<file path="config.mk">
export PLATFORM = asap7
export DESIGN_NAME = sel_decode_pk
export DESIGN_NICKNAME = d
export VERILOG_FILES = /design/src/rtl/sel_decode_pk.sv
export SDC_FILE = /design/constraint.sdc
export NUM_CORES = 1
export LEC_CHECK = 0
export ABC_AREA = 1
export BUFFER_PORTS_ARGS = -buffer_cell BUFx2_ASAP7_75t_R
export CORE_MARGIN = 1
export CORE_UTILIZATION = 55
export CORNER = TC
export DETAILED_ROUTE_END_ITERATION = 16
export PLACE_DENSITY = 0.84
export SLEW_MARGIN = 20
export SYNTH_ARGS = -nofsm -noshare
export SYNTH_HDL_FRONTEND = slang
export SYNTH_SLANG_ARGS = --single-unit
</file>
<file path="constraint.sdc">
# times in ps, capacitances in fF
create_clock -name clk -period 540 [get_ports clk]
set_clock_uncertainty 10 [all_clocks]
set_input_delay 81 -clock clk [delete_from_list [all_inputs] [get_ports clk]]
set_output_delay 81 -clock clk [all_outputs]
set_load 2 [all_outputs]
</file>
<file path="src/rtl/sel_decode_pk.sv">
// Binary-to-one-hot select decoder for the shared-memory mux, with a dwell
// window after each accepted select and an out-of-range error pulse.
module sel_decode_pk #(
   parameter  int N         = 8,
   parameter  int HOLD      = 2,
   localparam int WIDTH_SEL = $clog2(N)
) (
   input  logic                 clk,
   input  logic                 rst,
   input  logic                 in_valid,
   output logic                 in_ready,
   input  logic [WIDTH_SEL-1:0] in_sel,
   input  logic                 release_sel,
   output logic [N-1:0]         out_new,
   output logic [N-1:0]         out_old,
   output logic                 out_valid,
   output logic                 change,
   output logic                 err
);

   localparam int CW = (HOLD > 0) ? $clog2(HOLD + 1) : 1;

   typedef enum logic {ST_IDLE, ST_HOLD} state_t;

   state_t         state, state_nx;
   logic [CW-1:0]  cnt, cnt_nx;
   logic           accept, sel_ok;
   logic [N-1:0]   dec;

   // release wins over any request in the same cycle
   assign in_ready = (state == ST_IDLE) && !release_sel;
   assign accept   = in_valid && in_ready;
   assign sel_ok   = 32'(in_sel) < N;

   always_comb begin
      dec = '0;
      for (int i = 0; i < N; i++)
         if (in_sel == WIDTH_SEL'(i)) dec[i] = 1'b1;
   end

   always_comb begin
      state_nx = state;
      cnt_nx   = cnt;
      if (release_sel) begin
         state_nx = ST_IDLE;
         cnt_nx   = '0;
      end else begin
         case (state)
            ST_IDLE:
               if (accept && sel_ok && (HOLD > 0)) begin
                  state_nx = ST_HOLD;
                  cnt_nx   = CW'(HOLD);
               end
            ST_HOLD:
               if (cnt <= CW'(1)) begin
                  state_nx = ST_IDLE;
                  cnt_nx   = '0;
               end else begin
                  cnt_nx = cnt - CW'(1);
               end
            default: begin
               state_nx = ST_IDLE;
               cnt_nx   = '0;
            end
         endcase
      end
   end

   always_ff @(posedge clk) begin
      if (rst) begin
         state <= ST_IDLE;
         cnt   <= '0;
      end else begin
         state <= state_nx;
         cnt   <= cnt_nx;
      end
   end

   always_ff @(posedge clk) begin
      if (rst) begin
         out_new   <= '0;
         out_old   <= '0;
         out_valid <= 1'b0;
         change    <= 1'b0;
         err       <= 1'b0;
      end else begin
         change <= 1'b0;
         err    <= 1'b0;
         if (release_sel) begin
            if (out_valid) begin
               out_old   <= out_new;
               out_new   <= '0;
               out_valid <= 1'b0;
            end
         end else if (accept) begin
            if (sel_ok) begin
               out_old   <= out_new;
               out_new   <= dec;
               out_valid <= 1'b1;
               change    <= (dec != out_new);
            end else begin
               err <= 1'b1;
            end
         end
      end
   end

endmodule

</file>
==> impl_metrics.tcl, run 1 <==
set metrics [dict create \
    core_area_um2 30.0 \
    ant_nets 0 \
    floorplan.rows 20 \
    post_drt_via_cell_ratio 5.56 \
    critical_path.max_fanout 5 \
    mappedNetlistNets 136 \
    placement.io_buffers 25 \
    htreeDepth 1 \
    worstSetupPathType "register to output port" \
    ys_ff_latch 21 \
    nets 158 \
    power_leakage_uw 0.0164 \
    post-route-min-period_ps 284 \
    chipHeight_um 7.60 \
    insertion_delay_ps 47 \
    detailed_route_wire_length_per_cell_um 1.28 \
    synthDistinctLibCells 25 \
    grt_pass1_wl_um 409 \
    grt_overflow 0 \
    crit_path_max_incr_delay_ps 74 \
    layout.core_utilization 0.648 \
    final.period_utilization 0.525 \
    p_per_area_mw_per_mm2 4570 \
    clk_buf_depth 2 \
    critical_path_required_ps 449 \
    vias_in_the_first_global_route 1006 \
    tritoncts_num_sinks 21 \
    drt_first_iter_violations 22 \
    wirelength_m2_um 99 \
    timing_worst_slew_pin_value_ps 117 \
    gp_routability_congestion 0.504 \
    routed-via-count 1056 \
    floorplan.initialDensity 0.575 \
    remaining_drc_errors 0 \
    grt_start_max_net_pins 22 \
    outcome "completed" \
    post_route_wl_um 244 \
    syn2layout_area_growth_pct 12.8 \
    setup_viol 0 \
    hold_buffers 0 \
    clock-root-buffer "BUFx2_ASAP7_75t_R" \
    antenna-diode-count 0 \
    netlist_instances 129 \
    cts.repair_timing.setup_buffer_count 0 \
    cts_tree "done" \
    synth-seq-area-share 0.355 \
    max_cap_violations 0 \
    drive_gt1_frac 0.400 \
    hold_path_class "register to register" \
    design.die.area_um2 57.8 \
    wl_m4_um 18 \
    slew_headroom 0.635 \
    path_clk_slew_ps 34 \
    horizontal_die_dimension_um 7.60 \
    finalMaxSlewViolations 0 \
    dpl.hpwl_um 202 \
    m3_wirelength_um 113 \
    crit_path_end_kind "output port" \
    detailedRoute.firstPassIterationCount 2 \
    cp.arrival_ps 193 \
    setup_repair_after_global_routing_missed_its_margin "no" \
    max_freq_mhz 3520 \
    final-hold-violation-count 0 \
    cts_repair_resize_count 0 \
    mapped_avg_cell_area_um2 0.134 \
    cts_made_buffers 3 \
    power.ir.vdd_worst_mv 2.80 \
    synth.yosys.warnings 1 \
    final_cell_area_um2 19.5 \
    worst_setup_path_start_kind "register" \
    placedInstanceArea_um2 19.2 \
    tns_ps 0 \
    boundaryPins 27 \
    post_synthesis_cell_area_um2 17.3 \
    grt_usage 0.0545 \
    cp_slowest_cell "DFFHQNx1_ASAP7_75t_R" \
    cells_along_the_critical_path "INVx1 > NOR2x2 > BUFx2" \
]
cell usage in the layout (no fill, tap or decap):
| master | n |
|---|---|
| OAI22x1_ASAP7_75t_R | 5 |
| DFFHQNx1_ASAP7_75t_R | 21 |
| INVx1_ASAP7_75t_R | 16 |
| OAI21x1_ASAP7_75t_R | 8 |
| OA21x2_ASAP7_75t_R | 5 |
| INVx2_ASAP7_75t_R | 5 |
| AOI21x1_ASAP7_75t_R | 9 |
| AO22x1_ASAP7_75t_R | 3 |
| NOR2x2_ASAP7_75t_R | 2 |
| AO21x2_ASAP7_75t_R | 1 |
| TIELOx1_ASAP7_75t_R | 1 |
| NAND2x2_ASAP7_75t_R | 2 |
| BUFx2_ASAP7_75t_R | 29 |
| NOR3x1_ASAP7_75t_R | 2 |
| AND3x4_ASAP7_75t_R | 1 |
| NOR2x1_ASAP7_75t_R | 8 |
| AO21x1_ASAP7_75t_R | 2 |
| AND3x1_ASAP7_75t_R | 2 |
| XOR2x2_ASAP7_75t_R | 8 |
| NAND2x1_ASAP7_75t_R | 10 |
| NAND3x1_ASAP7_75t_R | 3 |
| INVx3_ASAP7_75t_R | 7 |
logic make-up (layout without fill, tap and decap cells):
family	Yosys count	count (layout)	synth area share
compound gates	33	33	0.226
xor+xnor	8	8	0.0743
buf+inv	36	57	0.149
flops	21	21	0.355
other cells	1	1	0.00253
simple gates	30	30	0.193
synthesized netlist by cell type:
cell / n / share of area
INVx2_ASAP7_75t_R: 5 / 0.017
INVx3_ASAP7_75t_R: 7 / 0.030
AND3x4_ASAP7_75t_R: 1 / 0.012
AOI21x1_ASAP7_75t_R: 9 / 0.061
AO22x1_ASAP7_75t_R: 3 / 0.023
OA21x2_ASAP7_75t_R: 5 / 0.030
NOR2x2_ASAP7_75t_R: 2 / 0.017
XOR2x2_ASAP7_75t_R: 8 / 0.074
BUFx12f_ASAP7_75t_R: 1 / 0.015
AO21x1_ASAP7_75t_R: 2 / 0.010
BUFx3_ASAP7_75t_R: 1 / 0.0051
NAND3x1_ASAP7_75t_R: 3 / 0.028
AO21x2_ASAP7_75t_R: 1 / 0.0059
NOR3x1_ASAP7_75t_R: 2 / 0.019
BUFx2_ASAP7_75t_R: 2 / 0.0084
AND3x1_ASAP7_75t_R: 2 / 0.010
NAND2x1_ASAP7_75t_R: 10 / 0.051
NOR2x1_ASAP7_75t_R: 8 / 0.041
OAI21x1_ASAP7_75t_R: 8 / 0.054
BUFx6f_ASAP7_75t_R: 4 / 0.034
NAND2x2_ASAP7_75t_R: 2 / 0.017
INVx1_ASAP7_75t_R: 16 / 0.041
OAI22x1_ASAP7_75t_R: 5 / 0.042
DFFHQNx1_ASAP7_75t_R: 21 / 0.35
TIELOx1_ASAP7_75t_R: 1 / 0.0025
critical path: cells and delay by family, from the launching register on:
kind                   cells  cell delay [ps]
flip-flops                 1               74
AND/OR/NAND/NOR            1               16
buffers and inverters      2               55
state kept, by name, indices dropped and copies added (netlist names):
register   count
out_valid      1
state          1
cnt            2
change         1
out_old        8
out_new        8
metal layers:
metal	up-vias	track usage	part of all wire
M4	15	0.0135	0.074
M1	439	-	-
M6	0	0	0
M2	550	0.123	0.41
M3	52	0.102	0.46
M5	0	0.0298	0.053
M7	-	0	0
power by group:
part           internal (uW)  switching [uW]  leakage [uW]
clock network           7.58            13.4      0.000273
logic                   7.13            11.3        0.0115
registers               48.1            1.36       0.00466
total                   62.8            26.1        0.0164
through the flow:
stage	worst slack (ps)	total power [uW]	instances	hold WS (ps)
floorplan	312	68.4	129	41.5
global placement	265	69.8	186	42.3
detailed placement	259	70.2	186	42.6
CTS	258	89.1	190	38.9
global route	251	91.0	190	39.8
finish	256	88.9	190	39.0
layout make-up:
cell class,instances,area [um^2]
fill,154,10.6
multi-input combinational,71,8.51
sequential,21,6.12
timing repair buffer,25,1.82
inverter,28,1.50
tap,40,1.17
clock buffer,4,0.292
tie,1,0.0437
path summary, 6_finish.rpt:
path | from | endpoint | slack [ps] | depth (start not counted)
worst max register to register | state | out_old[7] | 296 | 4
worst min register to register | out_new[0] | out_old[0] | 39 | 1
worst min-delay path | out_new[0] | out_old[0] | 39 | 1
worst max-delay path | state | in_ready | 256 | 3
Power figures use the tool's default switching activity.
==> inputs of run 2 (changes only) <==
Settings changed: ABC_AREA 1 to 0, CORE_UTILIZATION 55 to 49, PLACE_DENSITY 0.84 to 0.8.
Clock period 540 ps to 252 ps, I/O delays scaled along.
==> run 2 against run 1 <==
  * Total power rose by 130%
  * Design area down 4.3%
  * Area after synthesis down 8.4%
  * Non-clock buffer count rose by 5
  * Count of clock-buffer cells in the layout unchanged
  * Register-to-register slack got worse by 270 ps
  * Clock power grew to 2.9 times the previous value
  * Die area grew 2.0%
  * Worst setup slack got worse by 230 ps
  * Combinational power up 110%
  * Critical path depth stayed put
  * Critical path type unchanged
  * Critical endpoint unchanged
  * Highest routed layer unchanged
==> impl_metrics.tcl, run 2 <==
set metrics [dict create \
    reg_top3 "out_new (8), out_old (8), cnt (2)" \
    regArea_um2 6.12 \
    grt_start_max_net_pins 15 \
    floorplan.initialDensity 0.521 \
    hold_ws_ps 5.48 \
    dpl.hpwl_um 226 \
    synth.yosys.warnings 1 \
    synth_top_cell_area_share 0.387 \
    mapped_avg_cell_area_um2 0.123 \
    timing.critical_path.from "state" \
    hold_path_class "input pin to register" \
    drive_gt1_frac 0.395 \
    async_reset_ff_frac 0 \
    setup_repair_after_global_routing_missed_its_margin "no" \
    crit_path_end_kind "output port" \
    timing.hold.worst.start "rst" \
    drt_first_iter_violations 35 \
    insertion_delay_ps 48 \
    power_leakage_uw 0.0161 \
    nets 165 \
    cts_repair_resize_count 0 \
    critical_path_required_ps 204 \
    detailed_route_wire_length_per_cell_um 1.44 \
    hold_path_depth 3 \
    rr_worst_depth 6 \
    horizontal_die_dimension_um 7.68 \
    timing_worst_slew_pin_value_ps 52.8 \
    reg2reg_from "state" \
    cp.arrival_ps 180 \
    core_area_um2 30.3 \
    placed_cells_incl_taps 193 \
    most_common_library_cell_in_the_layout_ignoring_fill_and_taps "INVx1_ASAP7_75t_R" \
    design.die.area_um2 59.0 \
    post_drt_via_cell_ratio 5.95 \
    cts_tree "done" \
    max_freq_mhz 4390 \
    detailedRoute.firstPassIterationCount 3 \
    critical_path.max_fanout 5 \
    netlist_instances 129 \
    path_clk_slew_ps 38 \
    clock-root-buffer "BUFx2_ASAP7_75t_R" \
    htreeDepth 1 \
    cts_made_buffers 3 \
    clk_buf_depth 2 \
    post_synthesis_cell_area_um2 15.8 \
    worstSetupPathType "register to output port" \
    post_route_wl_um 284 \
    vias_in_the_first_global_route 1189 \
    mappedNetlistNets 136 \
    most_frequent_cells_in_the_layout "INVx1_ASAP7_75t_R, BUFx2_ASAP7_75t_R, DFFHQNx1_ASAP7_75t_R" \
    yosys.area.top_type "DFFHQNx1_ASAP7_75t_R" \
    cp_slowest_cell "DFFHQNx1_ASAP7_75t_R" \
    critical-path-top-delay-family "flip-flops" \
    final-hold-violation-count 0 \
    tns_ps 0 \
    ys_ff_latch 21 \
    power.ir.vdd_worst_mv 6.34 \
    worst_setup_path_start_kind "register" \
    hold_buffers 0 \
    yosys-top-cells-count "INVx1_ASAP7_75t_R, DFFHQNx1_ASAP7_75t_R, NAND2x1_ASAP7_75t_R" \
    multi_input_comb_area_um2 7.19 \
    max_cap_violations 0 \
    slew_headroom 0.835 \
    chipHeight_um 7.68 \
    cts.repair_timing.setup_buffer_count 0 \
    post-route-min-period_ps 228 \
    synthDistinctLibCells 28 \
    crit_buf_inv 2 \
    gp_routability_congestion 0.484 \
    crit_path_max_incr_delay_ps 62 \
    outcome "completed" \
    antenna-diode-count 0 \
    worstSetupPathDepth 3 \
    grt_pass1_wl_um 474 \
    synth.top_cells.by_area "DFFHQNx1_ASAP7_75t_R, INVx1_ASAP7_75t_R, NAND2x1_ASAP7_75t_R" \
    setup_viol 0 \
    grt_overflow 0 \
    finalMaxSlewViolations 0 \
    synth-seq-area-share 0.387 \
    ys_dominant_reg_cell "DFFHQNx1_ASAP7_75t_R" \
    ant_nets 0 \
    final.period_utilization 0.905 \
    syn2layout_area_growth_pct 17.8 \
    tritoncts_num_sinks 21 \
    p_per_area_mw_per_mm2 11000 \
    boundaryPins 27 \
    remaining_drc_errors 0 \
    layout.cells.non_filler 197 \
    cells_along_the_critical_path "BUFx3 > AND2x2 > BUFx2" \
    placement.io_buffers 25 \
    routed-via-count 1172 \
    floorplan.rows 20 \
    filler_cell_count 173 \
    yosys.cell_count.top_type "INVx1_ASAP7_75t_R" \
    grt_usage 0.0617 \
]
run 2: cell types whose count changed in the layout (fill, tap and decap cells not counted), moves of 7 or more:
cell	change
AOI21x1_ASAP7_75t_R	-8
INVx1_ASAP7_75t_R	+14
INVx3_ASAP7_75t_R	-7
OA211x2_ASAP7_75t_R	+9
OAI21x1_ASAP7_75t_R	-7
XOR2x2_ASAP7_75t_R	-8
run 2: path summary, 6_finish.rpt:
check / to / slack, ps
max: in_ready / 24
min: out_new[2] / 5
min reg2reg: out_new[4] / 59
max reg2reg: out_old[6] / 27
run 2: per-layer routing:
layer  GRT usage  vias to the layer above  routed length, um
M5        0.0296                        0                 14
M3         0.120                       64                137
M2         0.132                      606                102
M1             -                      486                  -
M7             0                        -                  0
M4        0.0219                       16                 29
M6             0                        0                  0
run 2: kinds of logic after synthesis:
kind of cell | count (synthesis) | synth area share
AND/OR/NAND/NOR | 35 | 0.205
flip-flops | 21 | 0.387
other | 1 | 0.00277
buffers and inverters | 37 | 0.155
AO/OA/AOI/OAI | 35 | 0.250
run 2: final cells by class:
cell class              count  area share
inverters                  31      0.0760
clock buffers               4      0.0227
tie cells                   1     0.00235
repair buffers             30       0.121
flip-flops and latches     21       0.329
well taps                  40      0.0626
multi-input cells          70       0.386
run 2: stage by stage:
stage / utilization / worst slack [ps] / power (uW) / cell area (um^2)
after floorplan: - / 16.5 / 143 / 15.8
after global placement: 0.600 / 25.2 / 149 / 18.2
after detailed placement: 0.600 / 22.4 / 149 / 18.2
after CTS: 0.614 / 23.5 / 205 / 18.6
after global routing: 0.614 / 17.5 / 210 / 18.6
final: 0.614 / 24.0 / 205 / 18.6
run 2: worst register-to-register path, stage by stage, from the launching register on:
cell,delay (ps)
DFFHQNx1_ASAP7_75t_R,62
NAND2x1_ASAP7_75t_R,20
OR2x2_ASAP7_75t_R,25
OA21x2_ASAP7_75t_R,24
BUFx3_ASAP7_75t_R,32
NAND2x1_ASAP7_75t_R,15
OA211x2_ASAP7_75t_R,37
run 2: where the power goes:
part	switching, uW	internal [uW]	leakage (uW)
clock network	31.3	28.9	0.000512
logic	20.3	18.0	0.0109
registers	3.14	104	0.00467
==> inputs of run 3 (changes only) <==
Settings changed: CORE_UTILIZATION 49 to 33, GPL_TIMING_DRIVEN set to 0, PLACE_DENSITY 0.8 to 0.59.
==> run 3 against run 2 <==
  * Sequential power barely moved
  * Global-route usage fell by 1.4 points
  * Combinational power rose by 10%
  * Utilization fell by 19 points
  * Worst setup slack got worse by 10 ps
  * Register-to-register slack got worse by 13 ps
  * Flip-flop and latch count did not move
  * Maximum frequency fell by 4.4%
  * Design area rose by 4.5%
  * Highest routed layer unchanged
==> impl_metrics.tcl, run 3 (synthesis gave the netlist of run 2 again) <==
set metrics [dict create \
    outcome "completed" \
    timing_worst_slew_pin_value_ps 54.8 \
    drt_first_iter_violations 9 \
    worstSetupPathType "register to register" \
    grt.m2_usage 0.0934 \
    floorplan.initialDensity 0.341 \
    cp.arrival_ps 264 \
    path_clk_slew_ps 35 \
    tns_ps 0 \
    floorplan.rows 25 \
    filler_cell_count 252 \
    core_area_um2 46.3 \
    placement.io_buffers 25 \
    p_per_area_mw_per_mm2 10000 \
    most_frequent_cells_in_the_layout "INVx1_ASAP7_75t_R, BUFx2_ASAP7_75t_R, DFFHQNx1_ASAP7_75t_R" \
    sequential_power_share 0.547 \
    detailedRoute.firstPassIterationCount 2 \
    regArea_um2 6.12 \
    post-route-min-period_ps 238 \
    insertion_delay_ps 47 \
    worst_setup_path_start_kind "register" \
    internal_power_uw 141 \
    cp_slowest_cell "DFFHQNx1_ASAP7_75t_R" \
    power_switching_uw 54.0 \
    setup_repair_after_global_routing_missed_its_margin "no" \
    power.ir.vdd_worst_mv 1.85 \
    critical_path.max_fanout 6 \
    max_freq_mhz 4190 \
    grt_overflow 0 \
    design.die.area_um2 79.6 \
    boundaryPins 27 \
    cts_repair_resize_count 0 \
    cts_made_buffers 3 \
    nets 167 \
    post_route_wl_um 295 \
    slew_headroom 0.829 \
    power_switching_share 0.277 \
    grtUsagem3 0.0950 \
    detailed_route_wire_length_per_cell_um 1.41 \
    grt_usage 0.0473 \
    setup_viol 0 \
    hold_path_class "input pin to register" \
    tritoncts_num_sinks 21 \
    cts.repair_timing.setup_buffer_count 0 \
    post_drt_via_cell_ratio 5.62 \
    grt_start_max_net_pins 12 \
    dpl.hpwl_um 236 \
    chipHeight_um 8.92 \
    routed-via-count 1174 \
    ant_nets 0 \
    final.period_utilization 0.946 \
    most_used_layer_global_route "M3" \
    multi_input_comb_area_um2 7.19 \
    max_cap_violations 0 \
    layout.core_utilization 0.420 \
    drive_gt1_frac 0.403 \
    cells_along_the_critical_path "NAND2x1 > OR2x2 > OA21x2 > BUFx6f > AND2x2 > AO32x1" \
    reg_top3 "out_new (8), out_old (8), cnt (2)" \
    grtUsagem4 0.0173 \
    htreeDepth 1 \
    power_frac_comb 0.217 \
    remaining_drc_errors 0 \
    final-hold-violation-count 0 \
    vias_in_the_first_global_route 1169 \
    horizontal_die_dimension_um 8.92 \
    clk_buf_depth 2 \
    finalMaxSlewViolations 0 \
    critical_path_required_ps 278 \
    hold_buffers 0 \
    crit_path_end_kind "register" \
    clock-root-buffer "BUFx2_ASAP7_75t_R" \
    power_frac_clock 0.236 \
    antenna-diode-count 0 \
    syn2layout_area_growth_pct 23.2 \
    cts_tree "done" \
    power_leakage_uw 0.0171 \
    gp_routability_congestion 0.483 \
    grt_pass1_wl_um 475 \
    crit_path_max_incr_delay_ps 68 \
]
run 3: cell types whose count changed in the layout (fill, tap and decap cells not counted):
cell	previous run	this run
BUFx10_ASAP7_75t_R	1	0
BUFx12f_ASAP7_75t_R	0	2
BUFx2_ASAP7_75t_R	28	30
BUFx3_ASAP7_75t_R	5	1
BUFx6f_ASAP7_75t_R	0	3
run 3: worst paths after layout:
check	startpoint	end	slack [ps]	cells past startpoint
worst min-delay path	rst	out_new[0]	8	3
worst max register to register	state	out_new[6]	14	6
worst max-delay path	state	out_new[6]	14	6
worst min register to register	out_new[2]	out_new[2]	60	2
run 3: final cells by class:
| class | count | area share |
|---|---|---|
| Sequential cell | 21 | 0.315 |
| Buffer | 6 | 0.0532 |
| Inverter | 31 | 0.0727 |
| Clock buffer | 4 | 0.0150 |
| Tap cell | 50 | 0.0749 |
| Multi-Input combinational cell | 70 | 0.369 |
| Timing Repair Buffer | 26 | 0.0981 |
| Tie cell | 1 | 0.00225 |
run 3: layer usage:
layer  vias to the layer above  wire (um)
M1                         490          -
M2                         604        105
M3                          61        145
M4                          19         28
M5                           0         17
M6                           0          0
M7                           -          0
run 3: power by group through the flow:
stage                     Combinational, uW  Sequential, uW  Clock [uW]
final                                  42.3             107        46.1
after floorplan                        32.0             111           0
after global routing                   44.4             107        50.2
after CTS                              42.2             107        47.2
after detailed placement               42.0             111           0
after global placement                 41.9             111           0
run 3: critical path: cells and delay by family, from the launching register on:
| kind | cells | cell delay, ps |
|---|---|---|
| AOI/OAI and AO/OA | 2 | 51 |
| DFF | 1 | 68 |
| and+or+nand+nor | 3 | 76 |
| buffers and inverters | 1 | 21 |
run 3: metrics by stage:
stage               instances  power [uW]  hold slack (ps)  instance area (um^2)  worst slack, ps
floorplan                 129         143             39.6                  15.8             16.5
finish                    209         195             8.09                  19.5             13.6
global route              209         202             5.33                  19.5             4.91
global placement          204         153             61.8                  19.1             4.69
CTS                       208         196             6.24                  19.4             2.33
detailed placement        204         153             62.0                  19.1             3.89
